$ cat src/rtl/fp_div_seq.sv
// Iterative IEEE-754-style divider: one restoring-division quotient bit per clock, FTZ inputs,
// special-value handling and exception flags. Define FP_DIV_RNE_EN for round-to-nearest-even, else truncation.
module fp_div_seq #(
  parameter int EXP_W = 8,
  parameter int MAN_W = 23
) (
  input  logic                   clk,
  input  logic                   rst_n,
  input  logic                   start,
  input  logic [EXP_W+MAN_W:0]   a,
  input  logic [EXP_W+MAN_W:0]   b,
  output logic                   busy,
  output logic                   done,
  output logic [EXP_W+MAN_W:0]   result,
  output logic [3:0]             flags
);

  localparam int QW = MAN_W + 4;            // quotient bits produced
  localparam int RW = MAN_W + 2;            // remainder width
  localparam int XW = EXP_W + 2;            // signed working exponent
  localparam int CW = $clog2(QW);
`ifdef FP_DIV_RNE_EN
  localparam int QK = QW;                   // keep guard/round/sticky bits
`else
  localparam int QK = MAN_W + 2;            // only hidden bit, fraction and one spare for normalisation
`endif
  localparam logic signed [XW-1:0] BIAS = XW'((1 << (EXP_W - 1)) - 1);
  localparam logic signed [XW-1:0] EMAX = XW'((1 << EXP_W) - 1);

  typedef enum logic [2:0] {IDLE, UNPACK, DIVIDE, ROUND, DONE} state_t;

  state_t                 state;
  logic [EXP_W+MAN_W:0]   a_q, b_q;
  logic                   sign_q;
  logic signed [XW-1:0]   exp_q;
  logic [RW-1:0]          rem_q;
  logic [MAN_W:0]         div_q;
  logic [QK-1:0]          quo_q;
  logic [CW-1:0]          cnt_q;
  logic                   fin_q;
  logic [MAN_W-1:0]       frac_q;
  logic                   inv_q, dz_q, inf_q, zero_q;

  // Operand classification (zero includes flushed denormals)
  logic [EXP_W-1:0]       ea, eb;
  logic [MAN_W-1:0]       fa, fb;
  logic                   a_zero, b_zero, a_inf, b_inf, a_nan, b_nan;
  logic signed [XW-1:0]   exp_ab;

  assign ea     = a_q[EXP_W+MAN_W-1:MAN_W];
  assign eb     = b_q[EXP_W+MAN_W-1:MAN_W];
  assign fa     = a_q[MAN_W-1:0];
  assign fb     = b_q[MAN_W-1:0];
  assign a_zero = (ea == '0);
  assign b_zero = (eb == '0);
  assign a_inf  = (&ea) && (fa == '0);
  assign b_inf  = (&eb) && (fb == '0);
  assign a_nan  = (&ea) && (fa != '0);
  assign b_nan  = (&eb) && (fb != '0);
  assign exp_ab = $signed({2'b00, ea}) - $signed({2'b00, eb}) + BIAS;

  // One restoring step
  logic          ge;
  logic [RW-1:0] rem_sub;

  assign ge      = rem_q >= {1'b0, div_q};
  assign rem_sub = ge ? rem_q - {1'b0, div_q} : rem_q;

  // Normalisation and rounding
  logic [MAN_W-1:0]     frac_r;
  logic signed [XW-1:0] exp_n, exp_r;

  assign exp_n = quo_q[QK-1] ? exp_q : exp_q - XW'(1);

`ifdef FP_DIV_RNE_EN
  logic [QW-1:0]    qn;
  logic             inc;
  logic [MAN_W+1:0] mant;

  always_comb begin
    qn     = quo_q[QK-1] ? quo_q : {quo_q[QK-2:0], 1'b0};
    inc    = qn[2] & (qn[1] | qn[0] | (|rem_q) | qn[3]);
    mant   = {1'b0, qn[QW-1:3]} + (MAN_W+2)'(inc);
    // A carry out means the mantissa rolled over to 10.00..0: fraction is zero, exponent bumps
    frac_r = mant[MAN_W+1] ? mant[MAN_W:1] : mant[MAN_W-1:0];
    exp_r  = exp_n + XW'(mant[MAN_W+1]);
  end
`else
  always_comb begin
    frac_r = quo_q[QK-1] ? quo_q[QK-2:1] : quo_q[QK-3:0];
    exp_r  = exp_n;
  end
`endif

  // NOTE: only control and architecturally visible outputs are reset; the datapath registers
  // are always written before they are read, so resetting them would buy nothing.
  always_ff @(posedge clk) begin
    if (!rst_n) begin
      state  <= IDLE;
      busy   <= 1'b0;
      done   <= 1'b0;
      result <= '0;
      flags  <= '0;
    end else begin
      done <= 1'b0;
      case (state)
        IDLE, DONE: begin
          if (start) begin
            a_q   <= a;
            b_q   <= b;
            cnt_q <= '0;
            flags <= '0;
            busy  <= 1'b1;
            state <= UNPACK;
          end else begin
            state <= IDLE;
          end
        end
        UNPACK: begin
          sign_q <= a_q[EXP_W+MAN_W] ^ b_q[EXP_W+MAN_W];
          exp_q  <= exp_ab;
          rem_q  <= {2'b01, fa};
          div_q  <= {1'b1, fb};
          quo_q  <= '0;
          inv_q  <= a_nan | b_nan | (a_zero & b_zero) | (a_inf & b_inf);
          dz_q   <= b_zero & ~a_zero & ~a_inf;
          inf_q  <= a_inf;
          zero_q <= a_zero | b_inf;
          state  <= DIVIDE;
        end
        DIVIDE: begin
          rem_q <= rem_sub << 1;
          if (cnt_q < CW'(QK)) quo_q <= {quo_q[QK-2:0], ge};
          cnt_q <= cnt_q + CW'(1);
          if (cnt_q == CW'(QW - 1)) begin
            fin_q <= 1'b0;
            state <= ROUND;
          end
        end
        ROUND: begin
          if (!fin_q) begin
            frac_q <= frac_r;
            exp_q  <= exp_r;
            fin_q  <= 1'b1;
          end else begin
            if (inv_q) begin
              result <= {1'b0, {EXP_W{1'b1}}, 1'b1, {(MAN_W-1){1'b0}}};
              flags  <= 4'b1000;
            end else if (dz_q) begin
              result <= {sign_q, {EXP_W{1'b1}}, {MAN_W{1'b0}}};
              flags  <= 4'b0100;
            end else if (inf_q) begin
              result <= {sign_q, {EXP_W{1'b1}}, {MAN_W{1'b0}}};
            end else if (zero_q) begin
              result <= {sign_q, {(EXP_W+MAN_W){1'b0}}};
            end else if (exp_q >= EMAX) begin
              result <= {sign_q, {EXP_W{1'b1}}, {MAN_W{1'b0}}};
              flags  <= 4'b0010;
            end else if (exp_q[XW-1] || exp_q == '0) begin
              result <= {sign_q, {(EXP_W+MAN_W){1'b0}}};
              flags  <= 4'b0001;
            end else begin
              result <= {sign_q, exp_q[EXP_W-1:0], frac_q};
            end
            done  <= 1'b1;
            busy  <= 1'b0;
            state <= DONE;
          end
        end
        default: state <= IDLE;
      endcase
    end
  end

endmodule
$ cat config.mk
export PLATFORM = asap7
export DESIGN_NAME = fp_div_seq
export DESIGN_NICKNAME = d
export VERILOG_FILES = /design/src/rtl/fp_div_seq.sv
export SDC_FILE = /design/constraint.sdc
export NUM_CORES = 1
export LEC_CHECK = 0
export ABC_AREA = 1
export BUFFER_PORTS_ARGS = -buffer_cell BUFx2_ASAP7_75t_R
export CAP_MARGIN = 20
export CORE_UTILIZATION = 57
export CORNER = WC
export CTS_BUF_LIST = BUFx4_ASAP7_75t_R BUFx8_ASAP7_75t_R
export CTS_CLUSTER_DIAMETER = 20
export DETAILED_ROUTE_END_ITERATION = 8
export GPL_TIMING_DRIVEN = 1
export PLACE_DENSITY = 0.78
export REMOVE_ABC_BUFFERS = 1
export SYNTH_ARGS = -nofsm -noshare
export SYNTH_HDL_FRONTEND = slang
export SYNTH_SLANG_ARGS = --single-unit
export TNS_END_PERCENT = 20
$ cat constraint.sdc
# times in ps, capacitances in fF
create_clock -name clk -period 1120 [get_ports clk]
set_clock_uncertainty 10 [all_clocks]
set_input_delay 0 -clock clk [delete_from_list [all_inputs] [get_ports clk]]
set_output_delay 0 -clock clk [all_outputs]
set_load 2 [all_outputs]
# --- After elaboration in Yosys (flattened, before gate mapping) ---
# Cells that the tools add are included.
op_classes:
  n_addsub: 5
  mul: 0
  div_mod_pow: 0
  order_cmp: 3
  n_eq_ne: 14
  n_shift: 0
  muxes: 35
  n_bitwise: 12
  reduce_logical: 34
ops:
  columns: ["cell", "n"]
  rows:
  - ["$mux 31", 5]
  - ["$pmux 25 s2", 2]
  - ["$logic_not 23->1", 2]
  - ["$reduce_bool 23->1", 2]
  - ["$mux 32", 1]
  - ["$mux 4", 8]
  - ["$ge 25x24->1", 1]
  - ["$mux 25", 1]
  - ["$mux 24", 1]
  - ["$sub 24x24->24", 1]
  - ["$mux 23", 1]
  - ["$mux 10", 2]
  - ["$pmux 10 s2", 1]
  - ["$reduce_and 3->1", 6]
  - ["$logic_not 8->1", 2]
  - ["$reduce_and 8->1", 2]
  - ["$ne 2x2->1 const B", 6]
  - ["$pmux 3 s4", 1]
  - ["$add 9x8->10 const B", 1]
  - ["$ge 10x9->1 const B", 1]
  - ["$logic_not 10->1", 1]
  - ["$pmux 5 s2", 1]
  - ["$reduce_and 2->1", 5]
  - ["$reduce_bool 2->1", 5]
  - ["25 further kinds", 44]
word_totals:
  register_bits: 222
  latch_bits: 0
  mem_bits_rw: 0
  romBits: 0
  inputBits: 67
  out_inout_bits: 38
  elab_cells: 122
  n_memories: 0

# --- Longest topological paths before layout ---
depth:
  ltp_word: 10
  depth_mapped: 14
  depth_no_buf: 13

# --- Least setup slack after synthesis ---
# No wires, ideal clock.
synth_timing:
  path_kind: "register -> register"
  from: "register b_q[24]"
  to: "register exp_q[7]"
  setup_ps: 30.0
  arrival_time_ps: 510.2
  required_ps: 1080.0
  path_slack_ps: 569.9
  stages_incl_launch_ff: 13
  path_buffers: 0
  period_less_slack_ps: 550.1
  path_cell_list: "DFFHQNx1 -> NOR2x1 -> INVx1 -> AOI21x1 -> OAI21x1 -> FAx1 -> XOR2x2 -> INVx1 -> NAND3x1 -> AOI211x1 -> XOR2x2 -> NAND2x1 -> AOI21x1"
synth_between:
  elab_chain_cells: 3
synth_lines:
  columns: ["item", "line", "source"]
  rows:
  - ["start, declared", "33", "logic [EXP_W+MAN_W:0] a_q, b_q;"]
  - ["start signal, assigned", "110", "b_q <= b;"]
  - ["$sub 8x8->9", "60", "assign exp_ab = $signed({2'b00, ea}) - $signed({2'b00, eb}) + BIAS;"]
  - ["$add 9x8->10", "60", null]
  - ["$pmux 10 s2", "106", "case (state)"]
  - ["end signal, assigned", "121", "exp_q <= exp_ab;"]
  - ["end signal, assigned", "143", "exp_q <= exp_r;"]
  - ["end, declared", "35", "logic signed [XW-1:0] exp_q;"]
# Every way passes these cells.
# A chain may end at the register's enable or synchronous reset.

# --- Worst setup path after layout ---
layout_timing:
  from: "register state[1]"
  to: "register rem_q[2]"
layout_between:
  elab_chain_cells: 3
  word_cells_on_any_way: 5
  cone_classes: "2 x eq/ne; 1 x mux; 2 x reduce/logical"
layout_lines:
  columns: ["item", "line", "source"]
  rows:
  - ["start, declared", "32", "state_t state;"]
  - ["start signal, assigned", "99", "state <= IDLE;"]
  - ["start signal, assigned", "114", "state <= UNPACK;"]
  - ["start signal, assigned", "116", "state <= IDLE;"]
  - ["$eq 3x2->1 or $eq 3x1->1 (tied branches)", "106", null]
  - ["$reduce_bool 2->1 (no line)", null, null]
  - ["$reduce_and 2->1 (no line)", null, null]
  - ["end signal, assigned", "122", "rem_q <= {2'b01, fa};"]
  - ["end signal, assigned", "132", "rem_q <= rem_sub << 1;"]
  - ["end, declared", "36", "logic [RW-1:0] rem_q;"]
# Parallel ways exist; a longest one is shown, timed or not.

==> results by group <==
Clocking
  – Worst skew pair latency: 148 ps
  – # H-tree levels: 1
  – CTS Buffer Depth: 3
  – Post-CTS setup buffer count: 0
  – Total CTS buffers: 27
  – Clk root buf: BUFx4
  – # resized after CTS: 0
  – TritonCTS clock tree: done
  – Clock Sink Count: 222
  – Clock transition at path regs: 24 ps
  – Hold buffers post-CTS: 341

Layout
  – Final net count: 1965
  – Share of layout cells above drive strength 1: 36.5%
  – Commonest non-fill, non-tap cell in the layout: BUFx2
  – Fillers: 1564
  – Ant diodes: 0
  – Commonest cells after routing, fill and taps aside: 460 x BUFx2, 224 x AO21x1, 221 x DFFHQNx1
  – Synth-to-Final Area Change: 21.8%

Yosys
  – Synthesized cell area: 179 um2
  – Seq cells post-synth: 222
  – Unique masters post-synth: 41
  – Synth top area share: 36.2%
  – Syn Area/Cell: 0.121 um2
  – Register area share after synthesis: 36.2%
  – Syn Inst Count: 1479
  – Top post-synthesis cells by area: DFFHQNx1 36%, AO21x1 11%, NOR2x1 7.6%
  – Yosys warnings: 1
  – Leading area contributor after synthesis: DFFHQNx1

Setup path
  – Critical path's top delay family: simple AND/OR/NAND/NOR gates
  – Worst Setup Start Kind: flop
  – CP peak stage delay: 137 ps
  – Worst reg-to-reg setup slack: 405 ps
  – FF-to-FF End: rem_q[2]
  – CP Data Required Time: 1228 ps
  – Crit Path Category: flop to flop
  – Setup crit end kind: flop
  – Buffers & Inverters on Critical Path: 2
  – CP arrival: 823 ps
  – Crit-path cells: INVx1 -> NAND2x1 -> NOR2x1 -> AND2x2 -> NOR2x1 -> BUFx2 -> AND2x2 -> AOI21x1
  – Worst R2R Start: state[1]
  – FF-to-FF path depth: 8
  – Crit-path slowest cell: AND2x2
  – CP max FO: 27

Global route
  – Largest net degree at the start of global routing: 76
  – First-pass GRT wire length: 5.97 mm
  – Total GRT Usage: 11.3%
  – Grt ovf: 0
  – Vias in the first global route: 13300

Floorplanning
  – Die ar.: 388 um2
  – Die X: 19.7 um
  – Die height: 19.7 um
  – Row cnt: 65
  – Total core area: 310 um2
  – Initial core utilization: 57.7%
  – Ports: 105

STA
  – Relative slew margins: 15.7%
  – RSZ-0062 raised after global routing: false
  – Least-Margin Pin Slew: 270 ps
  – Hold Violations, Final: 0
  – Period Utilization, post-route: 63.9%
  – Setup TNS: 0 ps
  – Final Max Tran Viols: 0
  – Final min period: 715 ps
  – Final setup fails: 0
  – Max Fclk: 1400 MHz
  – Worst Slack Setup Final: 405 ps

Routing
  – Via density per instance: 6.69
  – Antenna-violating nets left: 0
  – Drc violations: 0
  – Total routed wirelength: 3.58 mm
  – Via count: 13700
  – DR WL/cell: 1.75 um
  – Initial detailed-routing violation count: 264
  – Drt pass-1 iters: 4

Hold path
  – Hold Path Sink: a_q[9]
  – Worst Hold Class: input pin to flop
  – Worst Hold Depth: 7
  – Hold_sp: a[9]

Run
  – Max-Cap Viols: 0

Power
  – Worst vdd ir: 2.03 mV
  – Power per standard cell area: 5700 nW/um2
  – Leak Pwr: 2.54 uW

Place
  – Hpwl dp: 2.31 mm
  – GPL Wtd Cong: 0.595
  – PortBufs: 104
  – Dpl ws: 411 ps

Run status
  – Status: finished, final reports clean
how the worst max path moves through the flow:
stage              start   endpoint  slack, ps  cells after the start
2_1_floorplan   state[0]  rem_q[10]        146                      7
3_3_place_gp   div_q[17]  rem_q[22]        418                     14
3_5_place_dp   div_q[17]  rem_q[22]        411                     14
4_1_cts        div_q[17]  rem_q[22]        409                     14
5_1_grt         state[1]  rem_q[12]        370                      8
6_report        state[1]   rem_q[2]        405                      8
Yosys cell counts, drive strengths merged:
| master | n |
|---|---|
| AND3 | 68 |
| OR2 | 5 |
| AO22 | 27 |
| OR4 | 1 |
| AOI221 | 5 |
| AO21 | 225 |
| AND5 | 9 |
| BUF | 74 |
| AOI22 | 3 |
| NOR2 | 158 |
| AND4 | 9 |
| AOI21 | 96 |
| AO32 | 2 |
| NAND2 | 76 |
| OAI22 | 5 |
| OR3 | 8 |
| FA | 2 |
| XOR2 | 23 |
| AO221 | 2 |
| AOI211 | 2 |
| NOR3 | 4 |
| OAI21 | 55 |
| OR5 | 2 |
| MAJ | 7 |
| AND2 | 76 |
| INV | 224 |
| OA21 | 36 |
| OA211 | 2 |
| NAND3 | 26 |
| XNOR2 | 25 |
| DFFHQN | 222 |
area by class of cell:
cell class | count | area, um2 | area share [%]
multi-input combinational | 959 | 98.4 | 45.2
sequential | 222 | 64.7 | 29.7
timing repair buffer | 462 | 33.8 | 15.5
inverter | 224 | 9.93 | 4.56
clock buffer | 45 | 6.85 | 3.15
tap | 130 | 3.79 | 1.74
clock inverter | 3 | 0.248 | 0.114
registers in the layout (all words and copies together) (netlist names), 3 cells and up:
name / count
cnt_q: 5
a_q: 32
exp_q: 10
quo_q: 25
result: 32
flags: 4
div_q: 23
frac_q: 23
b_q: 32
state: 3
rem_q: 25
metal layers:
| metal | share of wire, % | GRT usage [%] | up-vias | wire, um |
|---|---|---|---|---|
| M7 | 0 | 0 | - | 0 |
| M5 | 3.2 | 2.47 | 0 | 116 |
| M2 | 36 | 24.1 | 7315 | 1290 |
| M6 | 0 | 0 | 0 | 0 |
| M3 | 53 | 25.5 | 604 | 1890 |
| M4 | 8.0 | 2.21 | 104 | 286 |
| M1 | - | - | 5668 | - |
where the power goes:
| group | leakage (uW) | switching, uW | internal (uW) |
|---|---|---|---|
| sequential | 0.641 | 68.0 | 314 |
| combinational | 1.77 | 364 | 336 |
| clock | 0.129 | 64.6 | 91.2 |
cells by family (layout without fill, tap and decap cells):
logic type	after synthesis	after routing	share of synthesized area [%]
compound gates	460	460	26.7
simple gates	442	442	23.2
buf+inv	298	734	8.77
flops	222	222	36.2
xor+xnor	48	48	4.31
fa+ha+maj	9	9	0.742
tightest hold or removal path, cell delays in order:
cell    delay (ps)
BUFx2           19
BUFx2           23
BUFx2           23
BUFx2           23
BUFx2           23
AO21x1          23
BUFx2           23
per-stage QoR:
step / cells / hold WS, ps / instance area, um2 / total power [uW] / utilization (%)
global route: 2045 / 0.0782 / 218 / 1290 / 70.3
finish: 2045 / 4.63 / 218 / 1240 / 70.3
detailed placement: 1652 / 28.5 / 185 / 1040 / 59.8
global placement: 1652 / 28.2 / 185 / 1030 / 59.8
floorplan: 1405 / -9.46 / 173 / 972 / -
CTS: 2041 / -2.25 / 217 / 1230 / 70.2
Power figures use the tool's default switching activity.
